===== src/rtl/mem_lsu_ysyx23060136_pkg.sv =====
// Shared definitions for the MEM-stage load/store unit: FSM states, func3 size codes, AXI resp codes.
package mem_lsu_ysyx23060136_pkg;

    typedef enum logic [2:0] {
        StIdle,
        StRaddr,
        StRdata,
        StWreq,
        StWresp,
        StDone
    } lsu_state_e;

    localparam logic [2:0] Func3B  = 3'b000;
    localparam logic [2:0] Func3H  = 3'b001;
    localparam logic [2:0] Func3W  = 3'b010;
    localparam logic [2:0] Func3Bu = 3'b100;
    localparam logic [2:0] Func3Hu = 3'b101;

    localparam logic [1:0] RespOkay   = 2'b00;
    localparam logic [1:0] RespExokay = 2'b01;
    localparam logic [1:0] RespSlverr = 2'b10;
    localparam logic [1:0] RespDecerr = 2'b11;

endpackage


===== src/rtl/mem_lsu_ysyx23060136_align.sv =====
// Byte-lane steering: store data replication and strobes, load lane extraction and extension.
module mem_align_ysyx23060136
    import mem_lsu_ysyx23060136_pkg::*;
(
    input  logic [2:0]  i_func3,
    input  logic [1:0]  i_addr_lo,
    input  logic [31:0] i_st_data,
    input  logic [31:0] i_ld_raw,
    output logic [31:0] o_wdata,
    output logic [3:0]  o_wstrb,
    output logic [31:0] o_ld_data
);

    logic [7:0]  w_byte;
    logic [15:0] w_half;

    always_comb begin
        w_byte = i_ld_raw[{i_addr_lo, 3'b000} +: 8];
        w_half = i_addr_lo[1] ? i_ld_raw[31:16] : i_ld_raw[15:0];

        o_wdata = i_st_data;
        o_wstrb = 4'b1111;
        case (i_func3[1:0])
            2'b00: begin
                o_wdata = {4{i_st_data[7:0]}};
                o_wstrb = 4'b0001 << i_addr_lo;
            end
            2'b01: begin
                o_wdata = {2{i_st_data[15:0]}};
                o_wstrb = 4'b0011 << {i_addr_lo[1], 1'b0};
            end
            default: ;
        endcase

        o_ld_data = i_ld_raw;
        case (i_func3)
            Func3B:  o_ld_data = {{24{w_byte[7]}}, w_byte};
            Func3H:  o_ld_data = {{16{w_half[15]}}, w_half};
            Func3Bu: o_ld_data = {24'h0, w_byte};
            Func3Hu: o_ld_data = {16'h0, w_half};
            default: ;
        endcase
    end

endmodule


===== src/rtl/mem_lsu_ysyx23060136.sv =====
// MEM-stage load/store unit: one outstanding AXI4-Lite read or write per MEM instruction.
module mem_lsu_ysyx23060136
    import mem_lsu_ysyx23060136_pkg::*;
#(
    parameter int unsigned ADDR_W = 32,
    parameter int unsigned DATA_W = 32
) (
    input  logic              clk,
    input  logic              rst,
    input  logic              MEM_i_mem_to_reg,
    input  logic              MEM_i_write_mem,
    input  logic [2:0]        MEM_i_func3,
    input  logic [ADDR_W-1:0] MEM_i_ALU_ALUout,
    input  logic [DATA_W-1:0] MEM_i_rs2_data,
    input  logic              FORWARD_stallME,
    output logic              MEM_rvalid,
    output logic              MEM_wready,
    output logic [DATA_W-1:0] MEM_o_rdata,
    output logic              arvalid,
    input  logic              arready,
    output logic [ADDR_W-1:0] araddr,
    input  logic              rvalid,
    output logic              rready,
    input  logic [DATA_W-1:0] rdata,
    input  logic [1:0]        rresp,
    output logic              awvalid,
    input  logic              awready,
    output logic [ADDR_W-1:0] awaddr,
    output logic              wvalid,
    input  logic              wready,
    output logic [DATA_W-1:0] wdata,
    output logic [3:0]        wstrb,
    input  logic              bvalid,
    output logic              bready,
    input  logic [1:0]        bresp
);

    lsu_state_e        r_state, w_state_d;
    logic [DATA_W-1:0] r_rdata, r_wdata;
    logic [ADDR_W-1:0] r_araddr, r_awaddr;
    logic [3:0]        r_wstrb;
    logic [2:0]        r_func3;
    logic [1:0]        r_addr_lo;
    logic              r_aw_done, r_w_done;

    logic              w_idle, w_aw_ok, w_w_ok;
    logic [2:0]        w_al_func3;
    logic [1:0]        w_al_addr_lo;
    logic [DATA_W-1:0] w_st_wdata, w_ld_data;
    logic [3:0]        w_st_wstrb;
    logic              w_unused;

    // Bus errors are not reported to the pipeline.
    assign w_unused = ^{rresp, bresp};

    assign w_idle = (r_state == StIdle);

    // Live operands steer the store lanes in IDLE; the latched ones steer load extraction later.
    assign w_al_func3   = w_idle ? MEM_i_func3 : r_func3;
    assign w_al_addr_lo = w_idle ? MEM_i_ALU_ALUout[1:0] : r_addr_lo;

    mem_align_ysyx23060136 u_align (
        .i_func3   (w_al_func3),
        .i_addr_lo (w_al_addr_lo),
        .i_st_data (MEM_i_rs2_data),
        .i_ld_raw  (rdata),
        .o_wdata   (w_st_wdata),
        .o_wstrb   (w_st_wstrb),
        .o_ld_data (w_ld_data)
    );

    assign arvalid     = (r_state == StRaddr);
    assign rready      = (r_state == StRdata);
    assign awvalid     = (r_state == StWreq) & ~r_aw_done;
    assign wvalid      = (r_state == StWreq) & ~r_w_done;
    assign bready      = (r_state == StWresp);
    assign araddr      = r_araddr;
    assign awaddr      = r_awaddr;
    assign wdata       = r_wdata;
    assign wstrb       = r_wstrb;
    assign MEM_o_rdata = r_rdata;
    assign MEM_rvalid  = ~MEM_i_mem_to_reg | (r_state == StDone);
    assign MEM_wready  = ~MEM_i_write_mem | (r_state == StDone);

    assign w_aw_ok = r_aw_done | (awvalid & awready);
    assign w_w_ok  = r_w_done | (wvalid & wready);

    always_comb begin
        w_state_d = r_state;
        case (r_state)
            StIdle: begin
                if (MEM_i_mem_to_reg)     w_state_d = StRaddr;
                else if (MEM_i_write_mem) w_state_d = StWreq;
            end
            StRaddr: if (arready)            w_state_d = StRdata;
            StRdata: if (rvalid)             w_state_d = StDone;
            StWreq:  if (w_aw_ok && w_w_ok)  w_state_d = StWresp;
            StWresp: if (bvalid)             w_state_d = StDone;
            StDone:  if (!FORWARD_stallME)   w_state_d = StIdle;
            default:                         w_state_d = StIdle;
        endcase
    end

    always_ff @(posedge clk) begin
        if (rst) begin
            r_state   <= StIdle;
            r_rdata   <= '0;
            r_araddr  <= '0;
            r_awaddr  <= '0;
            r_wdata   <= '0;
            r_wstrb   <= '0;
            r_func3   <= '0;
            r_addr_lo <= '0;
            r_aw_done <= 1'b0;
            r_w_done  <= 1'b0;
        end else begin
            r_state <= w_state_d;
            if (w_idle && MEM_i_mem_to_reg) begin
                r_araddr  <= {MEM_i_ALU_ALUout[ADDR_W-1:2], 2'b00};
                r_func3   <= MEM_i_func3;
                r_addr_lo <= MEM_i_ALU_ALUout[1:0];
            end else if (w_idle && MEM_i_write_mem) begin
                r_awaddr  <= {MEM_i_ALU_ALUout[ADDR_W-1:2], 2'b00};
                r_wdata   <= w_st_wdata;
                r_wstrb   <= w_st_wstrb;
                r_aw_done <= 1'b0;
                r_w_done  <= 1'b0;
            end
            if (awvalid && awready) r_aw_done <= 1'b1;
            if (wvalid && wready)   r_w_done  <= 1'b1;
            if (rready && rvalid)   r_rdata   <= w_ld_data;
        end
    end

endmodule


===== config.mk =====
export PLATFORM = ihp-sg13g2
export DESIGN_NAME = mem_lsu_ysyx23060136
export DESIGN_NICKNAME = d
export VERILOG_FILES = /design/src/rtl/mem_lsu_ysyx23060136_pkg.sv /design/src/rtl/mem_lsu_ysyx23060136_align.sv /design/src/rtl/mem_lsu_ysyx23060136.sv
export SDC_FILE = /design/constraint.sdc
export NUM_CORES = 1
export LEC_CHECK = 0
export BUFFER_PORTS_ARGS = -buffer_cell sg13g2_buf_4
export CELL_PAD_IN_SITES_DETAIL_PLACEMENT = 1
export CELL_PAD_IN_SITES_GLOBAL_PLACEMENT = 2
export CORE_UTILIZATION = 36
export DETAILED_ROUTE_END_ITERATION = 16
export GPL_TIMING_DRIVEN = 0
export PLACE_DENSITY_LB_ADDON = 0.1
export SYNTH_ARGS = -nofsm -noshare
export SYNTH_HDL_FRONTEND = slang
export SYNTH_HIERARCHICAL = 1
export SYNTH_SLANG_ARGS = --single-unit
export TNS_END_PERCENT = 1

===== constraint.sdc =====
create_clock -name clk -period 2.5 [get_ports clk]
set_input_delay 0.5 -clock clk [delete_from_list [all_inputs] [get_ports clk]]
set_output_delay 0.5 -clock clk [all_outputs]
set_load 0.02 [all_outputs]

==> results of run 1 <==
==> final cells by class <==
class                      count  area, um^2
inverter                       8       43.55
clock buffer                  49        1504
fill                        2533       17230
buffer                        79        1227
multi-input combinational    618        5724
tie                          142        1031
sequential                   138        6760
clock inverter                10       54.43
timing repair buffer         306        3993
==> cells in the mapped netlist (9+ instances only) <==
cell / instances / area (um^2)
sg13g2_nor2b_1: 24 / 217.7
sg13g2_o21ai_1: 31 / 281.2
sg13g2_buf_2: 12 / 108.9
sg13g2_nand2_2: 37 / 402.8
sg13g2_buf_1: 34 / 246.8
sg13g2_nand2_1: 259 / 1880
sg13g2_buf_4: 9 / 130.6
sg13g2_nor2_1: 26 / 188.7
sg13g2_mux2_1: 22 / 399.2
sg13g2_a21oi_1: 112 / 1016
sg13g2_a21o_1: 12 / 152.4
sg13g2_a22oi_1: 21 / 227.8
sg13g2_dfrbpq_1: 138 / 6760
sg13g2_buf_8: 16 / 377.4
sg13g2_a21oi_2: 32 / 464.5
==> cell usage in the layout (no fill, tap or decap) <==
cell type	instances
sg13g2_a21o_1	12
sg13g2_a21oi_1	112
sg13g2_a21oi_2	32
sg13g2_a221oi_1	1
sg13g2_a22oi_1	21
sg13g2_and2_1	8
sg13g2_and4_1	1
sg13g2_buf_1	97
sg13g2_buf_16	24
sg13g2_buf_2	12
sg13g2_buf_4	251
sg13g2_buf_8	50
sg13g2_dfrbpq_1	138
sg13g2_inv_1	18
sg13g2_mux2_1	22
sg13g2_mux2_2	5
sg13g2_nand2_1	259
sg13g2_nand2_2	37
sg13g2_nand2b_1	7
sg13g2_nand2b_2	1
sg13g2_nand3_1	5
sg13g2_nand3b_1	2
sg13g2_nor2_1	26
sg13g2_nor2_2	1
sg13g2_nor2b_1	24
sg13g2_nor2b_2	4
sg13g2_nor3_1	1
sg13g2_nor4_2	1
sg13g2_o21ai_1	31
sg13g2_or2_1	3
sg13g2_or2_2	1
sg13g2_or3_1	1
sg13g2_tiehi	138
sg13g2_tielo	4
==> path summary, 6_finish.rpt <==
path	start	endpoint	slack, ns	depth (start not counted)
min	MEM_i_ALU_ALUout[23]	araddr[23]	0.30	3
max reg2reg	r_state[0]	MEM_o_rdata[31]	0.20	16
max	r_state[0]	MEM_o_rdata[31]	0.20	16
min reg2reg	wdata[5]	wdata[5]	0.30	2
==> per-layer routing <==
layer / up-vias / part of all wire, %
Metal2: 3229 / 51
Metal3: 88 / 46
Metal1: 3749 / -
Metal5: - / 0
Metal4: 0 / 2.9
==> critical path: stages (launching register included) <==
cell             delay [ns]
sg13g2_dfrbpq_1        0.20
sg13g2_buf_16          0.09
sg13g2_buf_1           0.14
sg13g2_or2_2           0.19
sg13g2_nor2_2          0.08
sg13g2_buf_8           0.10
sg13g2_mux2_2          0.19
sg13g2_buf_8           0.08
sg13g2_buf_1           0.15
sg13g2_nor2b_2         0.08
sg13g2_a21o_1          0.10
sg13g2_a21oi_2         0.14
sg13g2_buf_8           0.12
sg13g2_buf_1           0.17
sg13g2_a22oi_1         0.13
sg13g2_nand2_1         0.11
sg13g2_a21oi_1         0.10
==> per-stage QoR <==
stage               cell area [um^2]  setup WS [ns]
floorplan                      14790         0.9529
global placement               18300         0.6842
detailed placement             18740         0.1439
CTS                            20300         0.1282
global route                   20340        0.03841
finish                         20340         0.2021
==> repair_timing <==
item	4_1_cts	5_1_grt
endpoints found under the hold margin	0	0
setup buffers	0	3
endpoints found under the setup margin	0	6
==> cell families (layout without fill, tap and decap cells) <==
| group | count (synthesis) | count (layout) |
|---|---|---|
| buffers and inverters | 87 | 452 |
| and+or+nand+nor | 382 | 382 |
| muxes | 27 | 27 |
| DFF | 138 | 138 |
| other | 2 | 142 |
| AOI/OAI and AO/OA | 209 | 209 |
==> flip-flops by register name, indices dropped and copies added (netlist names), 2 cells and up <==
register / flops
MEM_o_rdata: 32
araddr: 30
awaddr: 30
r_addr_lo: 2
r_func3: 3
r_state: 3
wdata: 32
wstrb: 4
==> power by group <==
| part | switching, uW | internal (uW) |
|---|---|---|
| logic | 1640 | 1500 |
| clock network | 857 | 1910 |
| registers | 129 | 3470 |
| total | 2630 | 6880 |
==> impl_summary.txt, run 1 <==
----------------------------------------------------
[Outcome]
  Run status ... finished with violations
  Violations in the final reports ... max-fanout violations

[Synth]
  Yosys warnings ... 4
  Share of synthesized area spent on multiplexers ... 3.624%
  Largest family of logic cells by synthesized area ... simple AND/OR/NAND/NOR gates
  Number of cells produced by synthesis ... between 800 and 900
  Post-synthesis sequential area ratio ... 49.10%
  Mapped cell area ... about 14,000 um^2
  Post-synthesis share of cell area spent on xor and xnor gates ... 0%
  Prevailing post-synth register cell ... sg13g2_dfrbpq_1
  Netlist cell types ... 34
  Synthesized-area fraction occupied by ao, oa, aoi and oai cells ... 15.66%
  Avg Cell Area, Syn ... 16.30 um^2
  Basic-gate share of the synthesized area counting and, or, nand and nor cells ... approximately 22%
  Yosys reg bits ... 138

[Drt]
  Detailed-route wire length per cell ... 29.90 um
  Total number of vias ... 7,066
  WL final ... 40,370 um
  Antenna viol nets, final ... 0
  Detailed Routing Iterations Pass 1 ... 4
  Drt drc ... 0
  Metal3 Wirelength ... ~19,000 um
  DR iter-0 viols ... 306
  Metal2 layer wirelength in the final routing ... around 21,000 um
  Vias per Instance ... 5.234
  Routed wire length on Metal4 ... 1169 um

[Global route]
  Metal4 track demand over resource in global routing ... 0.1951%
  Grt Metal3 use ... between 10% and 20%
  Overall fraction of global-route tracks in use ... 10.06%
  Peak-usage layer in the global routing report ... Metal2
  Via count of the first global-routing pass ... 7,936
  GR Util Metal2 ... 24.52%
  Initial antenna violation count ... 0
  Maximum number of pins on one net before global-route repair ... 17
  Global-route wire length before repair ... 60,140 um
  Total congestion overflow after global routing ... 0

[Placement]
  Placed insts ... 1,288
  Final GP Congestion ... 0.5529
  Detailed placement HPWL ... 33,500 um
  Number of buffer cells added on primary ports ... ~240

[Finish]
  Non-filler instance count after layout ... 1,350
  Inserted Diodes ... 0
  Count of nets after finishing ... 1,455
  Synthesis-to-finish area growth ... 47.70%
  Utilization after layout ... 54.13%
  Share of final-layout standard cells stronger than drive strength 1 ... a little under a third

[Critical path]
  CP max FO ... 8
  Kind of launch point of the worst setup path ... register
  Type of the setup path with the least slack ... register to register
  Type of element capturing the critical path ... register
  Worst Path Arrival ... 2.53 ns
  Data required, critical path ... 2.74 ns

[Run]
  # Max-Cap Violations ... 0

[Floorplan]
  # IOs ... 252
  Horizontal extent of the die ... 230.6 um
  Height of the chip ... 230.6 um
  Starting density of the core ... 36.65%
  Overall die area ... 53,160 um^2
  Core Box Area ... roughly 38,000 um^2
  Floorplan row count ... 51
  Number of tap cells added at floorplan ... 0

[STA]
  Slew at the pin closest to its max-slew limit ... 0.3207 ns
  Number of max-fanout violations in the final report ... 1
  Hold_ws ... between 0.2 and 0.3 ns
  Final Max Slew Viols ... 0
  Maximum clock frequency ... approximately 440 MHz
  Worst slew slack as a fraction of its limit ... 87.21%
  Clock period minus worst slack ... approximately 2.3 ns
  Total negative slack ... 0 ns
  RSZ-0062 raised after global routing ... false
  Portion of the clock cycle consumed by the worst path in the final layout ... 91.92%
  Worst clock skew on the final layout ... 0.01090 ns
  Number of failing setup endpoints in the final timing report ... 0
  Endpoints failing hold ... 0

[CTS]
  Maximum clock path buffer count ... 3
  Number of instances resized during post-cts repair ... 0
  Total number of clock tree sinks ... 138
  H-tree levels ... 5
  CTS clk-pin slew, worst paths ... 0.03 ns
  CTS tree ... done
  Root buffer cell ... sg13g2_buf_8
  CTS Hold Buffers Added ... 0
  Total clock buffers created by CTS ... 49
  Clk Latency, worst-skew pair ... 0.37 ns

[Power and ir drop]
  PD cells ... approximately 470 nW/um^2
  Leak pwr ... 1.120 uW
  Total design power ... around 9500 uW
  Peak ir drop on the vdd network ... roughly 14,000 uV

[Worst hold path]
  HP Class ... primary input to register

----------------------------------------------------
No activity file was read; power rests on OpenSTA's default activity.
==> run 2, diff against run 1 <==
- CORE_ASPECT_RATIO: not set -> 2
==> impl_summary.txt, run 2 (synthesis gave the netlist of run 1 again) <==
----------------------------------------------------
[Finish]
  Register area ... 6760 um^2
  Layout fillers ... 2,560
  Leading cell types in the layout, fill and taps excluded ... 259 x sg13g2_nand2_1, 252 x sg13g2_buf_4, 138 x sg13g2_dfrbpq_1, 138 x sg13g2_tiehi, 112 x sg13g2_a21oi_1
  Synthesis-to-finish area growth ... 47.75%
  Share of final-layout standard cells stronger than drive strength 1 ... about a third
  Most frequent standard cell in the layout excluding fill and tap cells ... sg13g2_nand2_1
  Inserted Diodes ... 0
  Count of nets after finishing ... between 1,000 and 1,500
  Non-filler instance count after layout ... 1,351
  Area taken by multi-input logic gates ... 5724 um^2

[Power and ir drop]
  Internal portion of total power ... between 6000 and 7000 uW
  Sequential fraction of design power ... a little under two fifths
  Logic gate share of total power ... 33.5%
  Peak ir drop on the vdd network ... about 7100 uV
  Leak pwr ... 1.110 uW
  PD cells ... 467.9 nW/um^2
  Proportion of power drawn by the clock network ... 28.8%
  Sw frac ... 27.69%
  Net load switching power ... 2636 uW

[CTS]
  CTS Hold Buffers Added ... 0
  CTS clk-pin slew, worst paths ... 0.03 ns
  Total clock buffers created by CTS ... 49
  Total number of clock tree sinks ... between 100 and 150
  Root buffer cell ... sg13g2_buf_8
  Maximum clock path buffer count ... 3
  H-tree levels ... 5
  CTS tree ... done
  Clk Latency, worst-skew pair ... approximately 0.38 ns

[Critical path]
  Kind of launch point of the worst setup path ... register
  Cell-by-cell listing of the critical path ... buf_16 > buf_1 > or2_2 > nor2_2 > buf_2 > mux2_2 > buf_8 > buf_1 > nor2b_1 > a21oi_2 > buf_8 > buf_1 > o21ai_1 > nand2_1 > a21oi_1
  CP most frequent cell ... sg13g2_buf_1
  Type of element capturing the critical path ... register
  Data required, critical path ... 2.75 ns
  Origin of the worst setup path ... r_state[0]
  Type of the setup path with the least slack ... register to register
  CP max FO ... 8
  Master of the slowest instance on the critical path ... sg13g2_dfrbpq_1
  Beginning of the worst register-to-register path ... r_state[0]
  Worst Path Arrival ... 2.56 ns
  Delay of the slowest cell on the worst path ... 0.20 ns

[Drt]
  Detailed Routing Iterations Pass 1 ... 4
  Vias per Instance ... approximately 5.2
  Drt drc ... 0
  Antenna viol nets, final ... 0
  Total number of vias ... 7,033
  DR iter-0 viols ... 273
  WL final ... 40,590 um
  Detailed-route wire length per cell ... 30.05 um

[Floorplan]
  # IOs ... 252
  Floorplan row count ... 72
  Overall die area ... 53,990 um^2
  Starting density of the core ... roughly 37%
  Number of tap cells added at floorplan ... 0
  Horizontal extent of the die ... about 170 um
  Core Box Area ... approximately 37,000 um^2
  Height of the chip ... 311.6 um

[STA]
  Number of failing setup endpoints in the final timing report ... 0
  Worst clock skew on the final layout ... 0.007920 ns
  Crit path setup slack, layout ... ~0.19 ns
  Clock period minus worst slack ... 2.314 ns
  RSZ-0062 raised after global routing ... false
  Endpoints failing hold ... 0
  Maximum clock frequency ... approximately 430 MHz
  Slew at the pin closest to its max-slew limit ... between 0.3 and 0.4 ns
  Final Max Slew Viols ... 0
  Worst slew slack as a fraction of its limit ... 87.12%
  Portion of the clock cycle consumed by the worst path in the final layout ... between 90 and 100%
  Number of max-fanout violations in the final report ... 1

[Placement]
  Pre-CTS setup slack ... -0.2629 ns
  Placed insts ... 1,288
  Detailed placement HPWL ... 34,480 um
  Number of buffer cells added on primary ports ... ~240
  Final GP Congestion ... between 0.5 and 0.6

[Global route]
  Initial antenna violation count ... 0
  Maximum number of pins on one net before global-route repair ... 17
  Overall fraction of global-route tracks in use ... approximately 10%
  Global-route wire length before repair ... 59,400 um
  Via count of the first global-routing pass ... between 7,000 and 8,000
  Total congestion overflow after global routing ... 0

[Worst hold path]
  HP Class ... primary input to register
  Min-delay src ... MEM_i_ALU_ALUout[10]

[Outcome]
  Violations in the final reports ... max-fanout violations
  Run status ... finished with violations

[Run]
  # Max-Cap Violations ... 0

----------------------------------------------------
[run 2: repair_timing]
action                                  in CTS  in global routing
gates resized for setup                      1                  3
endpoints found under the setup margin      20                  8
setup buffers                                4                  0
pin swaps                                    1                  0
[run 2: per-layer routing]
metal | track usage, % | wire [um] | vias to the layer above
Metal4 | 0 | 629 | 0
Metal1 | - | - | 3762
Metal5 | 0 | 0 | -
Metal2 | 27.52 | 22900 | 3176
Metal3 | 14.96 | 17070 | 95
[run 2: power groups by stage]
stage / clock, uW / combinational [uW] / sequential (uW)
floorplan: 0 / 1800 / 3770
global placement: 0 / 2970 / 3610
detailed placement: 0 / 3170 / 3620
CTS: 2770 / 3210 / 3600
global route: 2890 / 3460 / 3620
finish: 2740 / 3180 / 3600
[run 2: through the flow]
stage | setup TNS, ns | area [um^2] | power [uW] | hold WS, ns | utilization (%)
after floorplan | 0 | 14790 | 5561 | 0.2773 | -
after global placement | 0 | 18300 | 6578 | 0.2855 | 48.80
after detailed placement | -3.406 | 18740 | 6793 | 0.2913 | 49.99
after CTS | 0 | 20340 | 9586 | 0.2577 | 54.25
after global routing | 0 | 20340 | 9967 | 0.2522 | 54.26
final | 0 | 20340 | 9520 | 0.2860 | 54.26
[run 2: final timing paths]
path	end	slack (ns)	depth (start not counted)
max	MEM_o_rdata[18]	0.19	15
min	araddr[10]	0.29	3
max reg2reg	MEM_o_rdata[18]	0.19	15
min reg2reg	r_func3[2]	0.30	2
[run 2: area by class of cell]
cell class	count	area share, %
Buffer	79	6.029
Clock buffer	49	7.393
Clock inverter	10	0.2675
Inverter	8	0.2140
Multi-Input combinational cell	618	28.14
Sequential cell	138	33.23
Tie cell	142	5.066
Timing Repair Buffer	307	19.66
[run 2: worst max-delay path, delay by kind of cell (launching register included)]
family | cells | cell delay (ns)
AND/OR/NAND/NOR | 4 | 0.55
AO/OA/AOI/OAI | 3 | 0.36
flip-flops | 1 | 0.20
multiplexers | 1 | 0.16
buffers and inverters | 7 | 0.93
==> run 3, diff against run 2 <==
- CELL_PAD_IN_SITES_DETAIL_PLACEMENT: 1 -> 0
==> impl_summary.txt, run 3 (synthesis gave the netlist of run 1 again) <==
----------------------------------------------------
[Outcome]
  Run status ... finished with violations
  Violations in the final reports ... max-fanout violations

[CTS]
  Total number of clock tree sinks ... approximately 140
  Root buffer cell ... sg13g2_buf_8
  H-tree levels ... 5
  Total clock buffers created by CTS ... 49
  CTS Hold Buffers Added ... 0
  Maximum clock path buffer count ... 3
  CTS clk-pin slew, worst paths ... 0.02 ns
  CTS tree ... done
  Clk Latency, worst-skew pair ... 0.37 ns

[Floorplan]
  Horizontal extent of the die ... 173.3 um
  Overall die area ... 53,990 um^2
  Core Box Area ... 37,490 um^2
  # IOs ... 252
  Number of tap cells added at floorplan ... 0
  Floorplan row count ... 72
  Height of the chip ... between 300 and 400 um
  Starting density of the core ... 36.73%

[Finish]
  Layout fillers ... 2,219
  Leading cell types in the layout, fill and taps excluded ... 259 x sg13g2_nand2_1, 251 x sg13g2_buf_4, 138 x sg13g2_dfrbpq_1, 138 x sg13g2_tiehi, 112 x sg13g2_a21oi_1
  Share of final-layout standard cells stronger than drive strength 1 ... a little under a third
  Count of nets after finishing ... 1,456
  Synthesis-to-finish area growth ... 47.81%
  Utilization after layout ... 54.28%
  Inserted Diodes ... 0
  Most frequent standard cell in the layout excluding fill and tap cells ... sg13g2_nand2_1
  Non-filler instance count after layout ... 1,351

[Worst hold path]
  HP Class ... primary input to register
  Min-delay src ... MEM_i_ALU_ALUout[26]
  Instance count along the most critical hold path ... 3
  Endpoint with the worst hold slack ... araddr[26]

[STA]
  Portion of the clock cycle consumed by the worst path in the final layout ... 92.90%
  Number of max-fanout violations in the final report ... 1
  Maximum clock frequency ... 430.6 MHz
  Worst slew slack as a fraction of its limit ... 86.15%
  Endpoints failing hold ... 0
  Final Max Slew Viols ... 0
  Clock period minus worst slack ... 2.322 ns
  Slew at the pin closest to its max-slew limit ... roughly 0.35 ns
  RSZ-0062 raised after global routing ... false
  Worst clock skew on the final layout ... 0.009712 ns
  Number of failing setup endpoints in the final timing report ... 0

[Drt]
  Antenna viol nets, final ... 0
  Metal2 layer wirelength in the final routing ... between 20,000 and 25,000 um
  Detailed-route wire length per cell ... 28.77 um
  Detailed Routing Iterations Pass 1 ... 4
  WL final ... between 30,000 and 40,000 um
  DR iter-0 viols ... 341
  Vias per Instance ... 5.195
  Drt drc ... 0
  Metal3 Wirelength ... 16,990 um
  Routed wire length on Metal4 ... ~1100 um
  Total number of vias ... between 7,000 and 8,000

[Critical path]
  Delay of the slowest cell on the worst path ... between 0.2 and 0.25 ns
  Kind of launch point of the worst setup path ... register
  Worst Path Arrival ... 2.56 ns
  WP buf/inv ... 9
  Type of the setup path with the least slack ... register to register
  Data required, critical path ... 2.74 ns
  Type of element capturing the critical path ... register
  Number of cells on the worst reg-to-reg path ... 17
  Master of the slowest instance on the critical path ... sg13g2_mux2_2
  Register-to-register setup slack ... approximately 0.18 ns
  CP max FO ... 8
  Beginning of the worst register-to-register path ... r_state[0]
  Cell-by-cell listing of the critical path ... buf_16 > buf_1 > or2_2 > nor2_2 > mux2_2 > buf_8 > buf_1 > nor2_1 > buf_4 > buf_2 > nand2b_2 > buf_8 > buf_8 > buf_1 > o21ai_1 > nand2_1 > a21oi_1
  Kind of cell adding the most delay to the critical path ... buffers and inverters
  FF-to-FF End ... MEM_o_rdata[16]

[Global route]
  Initial antenna violation count ... 0
  Global-route wire length before repair ... around 57,000 um
  Maximum number of pins on one net before global-route repair ... 17
  Total congestion overflow after global routing ... 0
  Via count of the first global-routing pass ... 7,373
  Overall fraction of global-route tracks in use ... 9.813%

[Placement]
  Number of buffer cells added on primary ports ... roughly 240
  Final GP Congestion ... 0.5338
  Detailed placement HPWL ... roughly 33,000 um
  Placed insts ... between 1,000 and 1,500

[Power and ir drop]
  PD cells ... around 470 nW/um^2
  Leak pwr ... 1.208 uW
  Peak ir drop on the vdd network ... approximately 15,000 uV

[Run]
  # Max-Cap Violations ... 0

----------------------------------------------------
[run 3: cell count changes in the layout (fill, tap and decap cells not counted)]
cell          before  now
sg13g2_buf_2      17   16
sg13g2_buf_4     252  251
sg13g2_buf_8      49   50
sg13g2_buf_1      93   94
[run 3: worst min-delay path, stage by stage]
cell            delay (ns)
sg13g2_buf_4          0.06
sg13g2_nand2_2        0.03
sg13g2_a21oi_2        0.04
[run 3: metal layers]
metal   track usage (%)  vias to the layer above  part of all wire, %
Metal1                -                     3758                    -
Metal2            25.55                     3160                   53
Metal3            14.90                      100                   44
Metal4                0                        0                  2.9
Metal5                0                        -                    0
[run 3: power by group]
group	switching [uW]	total, uW	internal [uW]
Combinational	1640	3150	1510
Clock	822	2730	1910
Sequential	124	3600	3470
[run 3: through the flow]
| step | instance area, um^2 | TNS, ns | total power (uW) | setup WS [ns] | hold slack, ns |
|---|---|---|---|---|---|
| after global placement | 18300 | 0 | 6578 | 0.6485 | 0.2855 |
| after global routing | 20350 | 0 | 9938 | 0.02412 | 0.2364 |
| after floorplan | 14790 | 0 | 5561 | 0.9529 | 0.2773 |
| after detailed placement | 18740 | -2.640 | 6764 | -0.2162 | 0.2909 |
| after CTS | 20320 | 0 | 9538 | 0.06531 | 0.2572 |
| final | 20350 | 0 | 9475 | 0.1775 | 0.2896 |
[run 3: worst max path at each step]
stage                           from         endpoint  slack [ns]  cells after the start
after floorplan           r_state[0]  MEM_o_rdata[17]        0.95                     11
after global placement    r_state[0]  MEM_o_rdata[16]        0.65                     12
after detailed placement  r_state[0]  MEM_o_rdata[22]       -0.22                     16
after CTS                 r_state[0]  MEM_o_rdata[23]        0.07                     16
after global routing      r_state[0]  MEM_o_rdata[23]        0.02                     15
final                     r_state[0]  MEM_o_rdata[16]        0.18                     17
[run 3: layout make-up]
| cell class | instances | area [um^2] | share of cell area, % |
|---|---|---|---|
| Sequential cell | 138 | 6760 | 33.22 |
| Multi-Input combinational cell | 618 | 5724 | 28.13 |
| Timing Repair Buffer | 307 | 4008 | 19.69 |
| Clock buffer | 49 | 1504 | 7.391 |
| Buffer | 79 | 1227 | 6.027 |
| Tie cell | 142 | 1031 | 5.064 |
| Clock inverter | 10 | 54.43 | 0.2675 |
| Inverter | 8 | 43.55 | 0.2140 |
[run 3: what timing repair did]
item,in CTS,in global routing
setup buffers,2,2
cloned,0,0
setup endpoints to repair,16,15
hold endpoints to repair,0,0
pin swaps,1,0
resized for setup,1,3
